## config.mk

```make
export PLATFORM = ihp-sg13g2
export DESIGN_NAME = ex_stage
export DESIGN_NICKNAME = d
export VERILOG_FILES = /design/src/rtl/ex_stage.sv
export SDC_FILE = /design/constraint.sdc
export NUM_CORES = 1
export LEC_CHECK = 0
export ABC_CLOCK_PERIOD_IN_PS = 6700
export BUFFER_PORTS_ARGS = -buffer_cell sg13g2_buf_2
export CELL_PAD_IN_SITES_DETAIL_PLACEMENT = 1
export CELL_PAD_IN_SITES_GLOBAL_PLACEMENT = 2
export CORE_MARGIN = 22
export CORE_UTILIZATION = 37
export DETAILED_ROUTE_END_ITERATION = 8
export GPL_TIMING_DRIVEN = 0
export PLACE_DENSITY_LB_ADDON = 0.3
export SLEW_MARGIN = 10
export SYNTH_ARGS = -nofsm -noshare
export SYNTH_HDL_FRONTEND = slang
export SYNTH_SLANG_ARGS = --single-unit
```

## constraint.sdc

```tcl
create_clock -name CLK -period 6.7 [get_ports CLK]
set_input_delay 0.67 -clock CLK [delete_from_list [all_inputs] [get_ports CLK]]
set_output_delay 0.67 -clock CLK [all_outputs]
set_load 0.005 [all_outputs]
```

## src/rtl/ex_stage.sv

```systemverilog
// Execute stage + EX/MEM register; optional iterative multu with HI/LO (EX_MULT_EN).
// Latency: one negedge from capture to EX/MEM outputs; multu stalls 32 enabled cycles.
// Backpressure: hit low freezes all state; stall (registered) holds the upstream IF/ID and ID/EX.
module ex_stage #(
   parameter int WIDTH = 32
) (
   input  logic             CLK,
   input  logic             RST,
   input  logic             hit,
   input  logic [WIDTH-1:0] readData1,
   input  logic [WIDTH-1:0] readData2,
   input  logic [WIDTH-1:0] signExImmediate,
   input  logic             regDst,
   input  logic             aluSrc,
   input  logic             memToReg,
   input  logic             regWrite,
   input  logic             memRead,
   input  logic             memWrite,
   input  logic             branch,
   input  logic [2:0]       aluOp,
   input  logic [4:0]       rt,
   input  logic [4:0]       rd,
   input  logic [5:0]       funct,
   input  logic [WIDTH-1:0] nextPc,
   output logic [WIDTH-1:0] aluResultOut,
   output logic [WIDTH-1:0] writeDataOut,
   output logic [4:0]       writeRegOut,
   output logic [WIDTH-1:0] branchTargetOut,
   output logic             zeroOut,
   output logic             memToRegOut,
   output logic             regWriteOut,
   output logic             memReadOut,
   output logic             memWriteOut,
   output logic             branchOut,
   output logic             stall
);

   logic [WIDTH-1:0] opB;
   logic [WIDTH-1:0] aluResult;
   logic             isMultu;
   logic             busy;

`ifdef EX_MULT_EN
   localparam int CW = $clog2(WIDTH);
   localparam logic [CW-1:0] LAST_STEP = CW'(WIDTH - 1);

   typedef enum logic {IDLE, BUSY} mulState_t;

   mulState_t          state, stateNext;
   logic [CW-1:0]      stepCnt;
   logic [2*WIDTH-1:0] mcand;
   logic [WIDTH-1:0]   mplier;
   logic [2*WIDTH-1:0] acc;
   logic [2*WIDTH-1:0] accNext;
   logic [WIDTH-1:0]   hiReg;
   logic [WIDTH-1:0]   loReg;

   assign busy = (state == BUSY);
`else
   assign busy = 1'b0;
`endif

   assign stall = busy;

   always_comb begin
      opB       = aluSrc ? signExImmediate : readData2;
      aluResult = '0;
      isMultu   = 1'b0;
      case (aluOp)
         3'b000, 3'b111: aluResult = readData1 + opB;
         3'b001:         aluResult = readData1 - opB;
         3'b010: begin
            case (funct)
               6'h20:   aluResult = readData1 + opB;
               6'h22:   aluResult = readData1 - opB;
               6'h24:   aluResult = readData1 & opB;
               6'h25:   aluResult = readData1 | opB;
               6'h27:   aluResult = ~(readData1 | opB);
               6'h2A:   aluResult = {{(WIDTH-1){1'b0}}, $signed(readData1) < $signed(opB)};
`ifdef EX_MULT_EN
               6'h10:   aluResult = hiReg;
               6'h12:   aluResult = loReg;
               6'h19:   isMultu   = 1'b1;
`endif
               default: aluResult = '0;
            endcase
         end
         3'b011:  aluResult = readData1 & opB;
         3'b100:  aluResult = readData1 | opB;
         3'b101:  aluResult = {{(WIDTH-1){1'b0}}, $signed(readData1) < $signed(opB)};
         3'b110:  aluResult = opB << 16;
         default: aluResult = '0;
      endcase
   end

   // EX/MEM register: bubbles while the multiplier owns the stage, data fields hold.
   always_ff @(negedge CLK) begin
      if (RST) begin
         aluResultOut    <= '0;
         writeDataOut    <= '0;
         writeRegOut     <= '0;
         branchTargetOut <= '0;
         zeroOut         <= 1'b0;
         memToRegOut     <= 1'b0;
         regWriteOut     <= 1'b0;
         memReadOut      <= 1'b0;
         memWriteOut     <= 1'b0;
         branchOut       <= 1'b0;
      end else if (hit) begin
         if (busy) begin
            zeroOut     <= 1'b0;
            memToRegOut <= 1'b0;
            regWriteOut <= 1'b0;
            memReadOut  <= 1'b0;
            memWriteOut <= 1'b0;
            branchOut   <= 1'b0;
         end else begin
            aluResultOut    <= aluResult;
            writeDataOut    <= readData2;
            writeRegOut     <= regDst ? rd : rt;
            branchTargetOut <= nextPc + (signExImmediate << 2);
            zeroOut         <= (aluResult == '0);
            memToRegOut     <= memToReg;
            regWriteOut     <= regWrite & ~isMultu;
            memReadOut      <= memRead & ~isMultu;
            memWriteOut     <= memWrite & ~isMultu;
            branchOut       <= branch & ~isMultu;
         end
      end
   end

`ifdef EX_MULT_EN
   assign accNext = acc + (mplier[0] ? mcand : '0);

   always_comb begin
      stateNext = state;
      case (state)
         IDLE:    if (hit && isMultu) stateNext = BUSY;
         BUSY:    if (hit && stepCnt == LAST_STEP) stateNext = IDLE;
         default: stateNext = IDLE;
      endcase
   end

   // One shift-add step per enabled edge, multiplier consumed LSB first.
   always_ff @(negedge CLK) begin
      if (RST) begin
         state   <= IDLE;
         stepCnt <= '0;
         mcand   <= '0;
         mplier  <= '0;
         acc     <= '0;
         hiReg   <= '0;
         loReg   <= '0;
      end else if (hit) begin
         state <= stateNext;
         if (state == IDLE) begin
            if (isMultu) begin
               mcand   <= {{WIDTH{1'b0}}, readData1};
               mplier  <= opB;
               acc     <= '0;
               stepCnt <= '0;
            end
         end else begin
            acc     <= accNext;
            mcand   <= mcand << 1;
            mplier  <= mplier >> 1;
            stepCnt <= stepCnt + 1'b1;
            if (stepCnt == LAST_STEP) begin
               hiReg <= accNext[2*WIDTH-1:WIDTH];
               loReg <= accNext[WIDTH-1:0];
            end
         end
      end
   end
`endif

endmodule

```

### Word level (Yosys, flattened, before mapping)

Index checks and enable logic that the tools add are counted.

| cells by class | value |
|---|---|
| bitwise gates (word level) | 3 |
| muxes and demuxes | 4 |
| equal/unequal tests | 13 |
| reduce and logical (&&, ||, !) cells | 3 |
| add/subtract/negate cells | 3 |
| $lt $le $gt $ge | 1 |

Operators with widths:

| operator | number |
|---|---|
| $pmux 32 s7 | 1 |
| $pmux 32 s6 | 1 |
| $add 32x32->32 | 2 |
| $eq 6x6->1 const B | 6 |
| $and 32x32->32 | 1 |
| $logic_not 32->1 | 1 |
| $lt 32x32->1 | 1 |
| $mux 32 | 1 |
| $not 32->32 | 1 |
| $or 32x32->32 | 1 |
| $sub 32x32->32 | 1 |
| $eq 3x3->1 const B | 4 |
| $eq 3x2->1 const B | 2 |
| $mux 5 | 1 |
| $eq 3x1->1 const B | 1 |
| $logic_not 3->1 | 1 |
| $reduce_or 2->1 | 1 |

| word-level totals | value |
|---|---|
| input port bits | 157 |
| logic and storage cells | 37 |
| output and inout bits | 108 |
| flip-flop bits (word level) | 107 |

### Longest topological paths before layout

Gate-level depths: netlist of the first run.

| depth | value |
|---|---|
| word-level depth | 6 |
| gate-level depth with buffers | 25 |
| mapped depth without buffers | 16 |

==> impl_metrics.yaml, run 1 <==
yosys:
  synth_top_cell_by_area: "dfrbpq_1"
  syn_inst: 1708
  yosysMostFrequentCell: "nor2_1"
  synthFlopType: "dfrbpq_1"
  ys_seq_elements: 107
  seq_area_frac_synth_pct: 25.1
  syn_area_per_cell_sq_um: 12.2
  synthTopCellsByArea: "dfrbpq_1 25%, a21oi_1 7.9%, nor2_1 7.6%"
  ys.warnings.count: 1
  ys_types: 39
  synth.cell_area_sq_um: 20900
  netlist.area_leader.share_pct: 25.1
  synth_common_cells: "220 x nor2_1, 181 x a21oi_1, 176 x nand2_1"
clocking:
  root_buffer: "buf_8"
  clk_latency_ns: 0.34
  htreeDepth: 4
  cts.reportedPaths.clkPinSlew_ns: 0.03
  clockBufferDepth: 2
  cts.sinks: 107
  cts_tree: "done"
  cts_made_buffers: 17
  ctsHoldBuffers: 0
floorplan:
  die_y_microns: 282
  chipWidth_microns: 282
  core_sq_um: 55700
  n_tap_cell: 0
  row_count: 62
  io_pins: 265
  initial_utilization_pct: 37.6
  fp.dieArea_sq_um: 79400
run_status:
  status: "complete, but fails checks"
  violations: "max-fanout violations, negative setup slack"
detailed_routing:
  wl_per_cell_microns: 33.8
  route.detailed.drc: 0
  drt_iter0_drc: 748
  finalWirelength_mm: 77.7
  final_antenna_net_count: 0
  dr.pass1.iters: 4
  viasPerCell: 6.10
  route.vias.total: 14000
sta:
  final.setup.worst_slack_ns: -0.296
  setup_viol: 9
  finalHoldViolations: 0
  drv_fanout: 1
  tightest_slew_ns: 0.499
  maxSlewViolCount: 0
  slew_headroom_pct: 80.1
  rsz0062_at_grt: "yes"
  clock_skew_ns: 0
worst_setup_path:
  cp_max_fo: 8
  critPathTopFamily: "buffers and inverters"
  cpMostUsedCell: "buf_16"
  crit_arrival_ns: 3.84
  critPathRequiredTime_ns: 3.54
  reg2reg_depth: 3
  endpoint_kind: "flip-flop"
  cpPeakStageDelay_ns: 0.21
  cp_slowest_cell: "a221oi_1"
  worst-path-buf-inv: 12
  startpoint_type: "input pin"
  r2r_slack_ns: 6.14
  r2r-start: "aluResultOut[5]"
  reg2reg_to: "aluResultOut[5]"
  critPathKind: "input pin to flip-flop"
finish:
  drive_gt1_share_pct: 15.7
  fill_cells: 4311
  areaGrowthSynthToFinish_pct: 28.0
  finalNetCount: 2457
  insertedDiodeCount: 0
  multi_input_area_sq_um: 13400
  regArea_sq_um: 5240
min_path:
  hold_path_class: "flip-flop to flip-flop"
  whs_endpoint: "writeDataOut[30]"
  whs_path_depth: 2
  hp-start: "writeDataOut[30]"
placed_design:
  place_congestion: 0.567
  place_hpwl_mm: 64.1
  port_buffers: 190
  place_ws_ns: -2.14
global_routing:
  grt_pass1_vias: 14100
  antenna_found_initial: 0
  grt_max_degree: 17
  grt_pass1_wl_mm: 111
  grt_use_total_pct: 12.5
  grt_overflow: 0
power_and_ir_drop:
  vdd_drop_max_mv: 1.60
  leakagePower_nw: 1710
  p_total_mw: 2.37
  p_per_area_nw_per_um2: 88.4
run:
  maxCapViolCount: 0
==> through the flow <==
step                instance area (sq um)  TNS [ns]  hold slack (ns)  cells  utilization, %
floorplan                           21700         0            0.270   1814               -
global placement                    23400     -4.51            0.272   2004            42.0
detailed placement                  24000    -23.97            0.283   2091            43.2
CTS                                 26200    -0.796            0.294   2266            47.1
global route                        26800     -2.56            0.303   2303            48.1
finish                              26800     -1.53            0.302   2303            48.1
==> state kept, by name, indices dropped and copies added (netlist names) <==
name,count
memWriteOut,1
aluResultOut,32
writeDataOut,32
zeroOut,1
branchOut,1
regWriteOut,1
branchTargetOut,32
memToRegOut,1
memReadOut,1
writeRegOut,5
==> cell families (layout without fill, tap and decap cells) <==
kind of cell / after synthesis / in the layout / share of synthesized area (%)
flops: 107 / 107 / 25.1
xor+xnor: 115 / 115 / 7.98
buf+inv: 270 / 759 / 12.1
compound gates: 461 / 461 / 22.8
other cells: 2 / 108 / 0.0694
mux: 37 / 37 / 3.24
simple gates: 716 / 716 / 28.8
==> worst register-to-register path, stage delays in order, from the launching register on <==
cell and delay [ns]:
dfrbpq_1 0.22, nor2_1 0.06, a21oi_1 0.07, and2_1 0.10
==> cell type report <==
class / count / share of cell area (%)
clock buffer: 17 / 2.80
clock inverter: 112 / 2.28
buffer: 210 / 8.56
tie: 108 / 2.93
multi-input combinational: 1329 / 50.1
timing repair buffer: 367 / 12.7
inverter: 53 / 1.12
sequential: 107 / 19.6
==> cells in the final DEF, fill, tap and decap left out, types with 11 or more instances in the layout <==
| cell type | n |
|---|---|
| a21o_1 | 40 |
| a21oi_1 | 172 |
| a21oi_2 | 17 |
| a221oi_1 | 59 |
| a22oi_1 | 38 |
| and2_1 | 48 |
| and3_1 | 13 |
| buf_1 | 298 |
| buf_16 | 27 |
| buf_2 | 209 |
| buf_4 | 29 |
| buf_8 | 31 |
| dfrbpq_1 | 107 |
| inv_1 | 161 |
| mux2_1 | 26 |
| mux2_2 | 11 |
| nand2_1 | 173 |
| nand2b_1 | 18 |
| nand3_1 | 48 |
| nand3b_1 | 12 |
| nand4_1 | 19 |
| nor2_1 | 215 |
| nor2b_1 | 41 |
| nor3_1 | 53 |
| o21ai_1 | 134 |
| or2_1 | 24 |
| tiehi | 107 |
| xnor2_1 | 85 |
| xor2_1 | 30 |
==> worst max path at each step <==
stage / start / endpoint / slack, ns / cells past startpoint
floorplan: aluSrc / zeroOut / 0.001 / 22
global placement: aluSrc / zeroOut / -0.84 / 19
detailed placement: aluSrc / zeroOut / -2.14 / 24
CTS: aluSrc / aluResultOut[29] / -0.20 / 26
global route: aluSrc / zeroOut / -0.40 / 31
finish: aluSrc / aluResultOut[29] / -0.30 / 25
==> what timing repair did <==
| action | in CTS | in global routing |
|---|---|---|
| pin swaps | 41 | 61 |
| endpoints found under the setup margin | 21 | 13 |
| resized for setup | 68 | 50 |
| setup buffers | 50 | 43 |
==> power breakdown <==
part / total, mW / internal (mW) / switching (mW)
Combinational: 0.700 / 0.305 / 0.395
Clock: 0.725 / 0.412 / 0.312
Sequential: 0.941 / 0.924 / 0.0175
==> routing by layer <==
| metal | wire [microns] | vias to the layer above | track usage [%] |
|---|---|---|---|
| Metal1 | - | 6969 | - |
| Metal2 | 40000 | 6654 | 30.8 |
| Metal3 | 34600 | 412 | 19.9 |
| Metal4 | 3190 | 2 | 0.291 |
| Metal5 | 3 | - | 0 |
(Power assumes the default switching activity.)
==> inputs of run 2 (changes only) <==
--- a/config.mk
+++ b/config.mk
@@ -13,7 +13,7 @@
 export CORE_UTILIZATION = 37
 export DETAILED_ROUTE_END_ITERATION = 8
 export GPL_TIMING_DRIVEN = 0
-export PLACE_DENSITY_LB_ADDON = 0.3
+export PLACE_DENSITY_LB_ADDON = 0.1
 export SLEW_MARGIN = 10
 export SYNTH_ARGS = -nofsm -noshare
 export SYNTH_HDL_FRONTEND = slang
==> run 2 against run 1 <==
Effect of this change: the run still ends with max-fanout violations, negative setup slack unresolved; highest routed layer is now Metal4; critical path depth up 7; die area unchanged; setup slack better by 0.023 ns.
==> impl_metrics.yaml, run 2 (same netlist as run 1, synthesis figures left out) <==
worst_setup_path:
  critPathKind: "input pin to flip-flop"
  cpMostUsedCell: "buf_1"
  cp_slowest_cell: "a221oi_1"
  startpoint_type: "input pin"
  crit_arrival_ns: 3.83
  cpPeakStageDelay_ns: 0.21
  cp_max_fo: 8
  critPathRequiredTime_ns: 3.56
  endpoint_kind: "flip-flop"
detailed_routing:
  dr.pass1.iters: 5
  viasPerCell: 6.05
  drt_iter0_drc: 742
  final_antenna_net_count: 0
  wl_per_cell_microns: 33.7
  route.detailed.drc: 0
  route.vias.total: 14000
  finalWirelength_mm: 78.1
floorplan:
  n_tap_cell: 0
  die_y_microns: 282
  fp.dieArea_sq_um: 79400
  io_pins: 265
  core_sq_um: 55700
  initial_utilization_pct: 37.6
  chipWidth_microns: 282
  row_count: 62
sta:
  maxSlewViolCount: 0
  finalHoldViolations: 0
  drv_fanout: 1
  clock_skew_ns: 0
  setup_viol: 5
  rsz0062_at_grt: "yes"
  final.setup.worst_slack_ns: -0.273
  slew_headroom_pct: 79.1
  tns_ns: -0.996
  tightest_slew_ns: 0.524
clocking:
  clk_latency_ns: 0.33
  clockBufferDepth: 2
  root_buffer: "buf_8"
  cts.sinks: 107
  htreeDepth: 4
  cts_tree: "done"
  cts_made_buffers: 17
  cts.reportedPaths.clkPinSlew_ns: 0.03
run:
  maxCapViolCount: 0
power_and_ir_drop:
  netSwitchingFraction_pct: 30.6
  combPwrFrac_pct: 29.7
  p_clk_share_pct: 30.5
  p_per_area_nw_per_um2: 88.3
  p_int_mw: 1.64
  seq_power_share_pct: 39.8
  vdd_drop_max_mv: 3.18
  p_switching_mw: 0.724
  leakagePower_nw: 1700
finish:
  layout_commonest_cell: "buf_1"
  final_cell_mix: "311 x buf_1, 222 x buf_2, 217 x nor2_1"
  fin_area_sq_um: 26800
  multi_input_area_sq_um: 13300
  reg_top3: "aluResultOut (32), branchTargetOut (32), writeDataOut (32)"
  fill_cells: 4324
  finalNetCount: 2474
  areaGrowthSynthToFinish_pct: 28.0
  insertedDiodeCount: 0
  drive_gt1_share_pct: 15.4
  post-route-util_pct: 48.1
  regArea_sq_um: 5240
placed_design:
  place_congestion: 0.557
  port_buffers: 190
  place_hpwl_mm: 64.4
  place_ws_ns: -1.72
  postPlaceCellArea_sq_um: 24000
global_routing:
  antenna_found_initial: 0
  grt_pass1_wl_mm: 112
  grt_overflow: 0
  grt_max_degree: 17
  grt_pass1_vias: 14300
  grt_use_total_pct: 12.5
min_path:
  hold_path_class: "flip-flop to flip-flop"
run_status:
  violations: "max-fanout violations, negative setup slack"
  status: "complete, but fails checks"
run 2: cell types whose count changed in the layout (fill, tap and decap cells not counted), moves of 3 or more:
cell    before  now
buf_2      209  222
nor4_2      10    5
buf_8       31   28
nor4_1       6   11
buf_4       29   22
nor3_1      53   57
buf_1      298  311
nor3_2       9    5
run 2: worst paths after layout:
path,start,endpoint,slack (ns),cells past startpoint
max,aluSrc,zeroOut,-0.27,32
min,branchTargetOut[26],branchTargetOut[26],0.29,2
max reg2reg,branchTargetOut[11],branchTargetOut[11],6.15,3
min reg2reg,branchTargetOut[26],branchTargetOut[26],0.29,2
run 2: critical path: cells and delay by family:
family	cells	cell delay (ns)
buf+inv	21	1.45
simple gates	5	0.75
xor+xnor	1	0.09
compound gates	4	0.64
mux	1	0.20
run 2: final cells by class:
class | count | area share [%]
multi-input cells | 1329 | 49.7
flip-flops and latches | 107 | 19.6
clock buffers | 17 | 2.80
repair buffers | 388 | 13.2
clock inverters | 112 | 2.28
inverters | 53 | 1.12
plain buffers | 206 | 8.39
tie cells | 108 | 2.93
run 2: per-stage QoR:
step                std cells  total power [mW]  hold WS (ns)
floorplan                1814              1.42         0.270
global placement         2004              1.62         0.272
finish                   2320              2.36         0.288
CTS                      2282              2.33         0.287
global route             2320              2.49         0.306
detailed placement       2091              1.65         0.278
run 2: power by group through the flow:
stage               Sequential (mW)  Combinational, mW  Clock (mW)
CTS                           0.941              0.674       0.720
detailed placement            0.947              0.631      0.0687
finish                        0.941              0.702       0.722
global route                  0.943              0.766       0.782
floorplan                     0.944              0.409      0.0687
global placement              0.945              0.603      0.0687
run 2: timing repair:
item,4_1_cts,5_1_grt
setup buffers,70,43
gates resized for setup,69,37
endpoints found under the setup margin,20,11
pin swaps,42,41
hold buffers,0,0
run 2: routing by layer:
| layer | share of wire (%) | wire length [microns] | GRT usage, % | up-vias |
|---|---|---|---|---|
| Metal1 | - | - | - | 7008 |
| Metal2 | 52 | 40400 | 30.4 | 6657 |
| Metal3 | 44 | 34700 | 20.1 | 365 |
| Metal4 | 3.9 | 3060 | 0.710 | 0 |
| Metal5 | 0 | 0 | 0 | - |
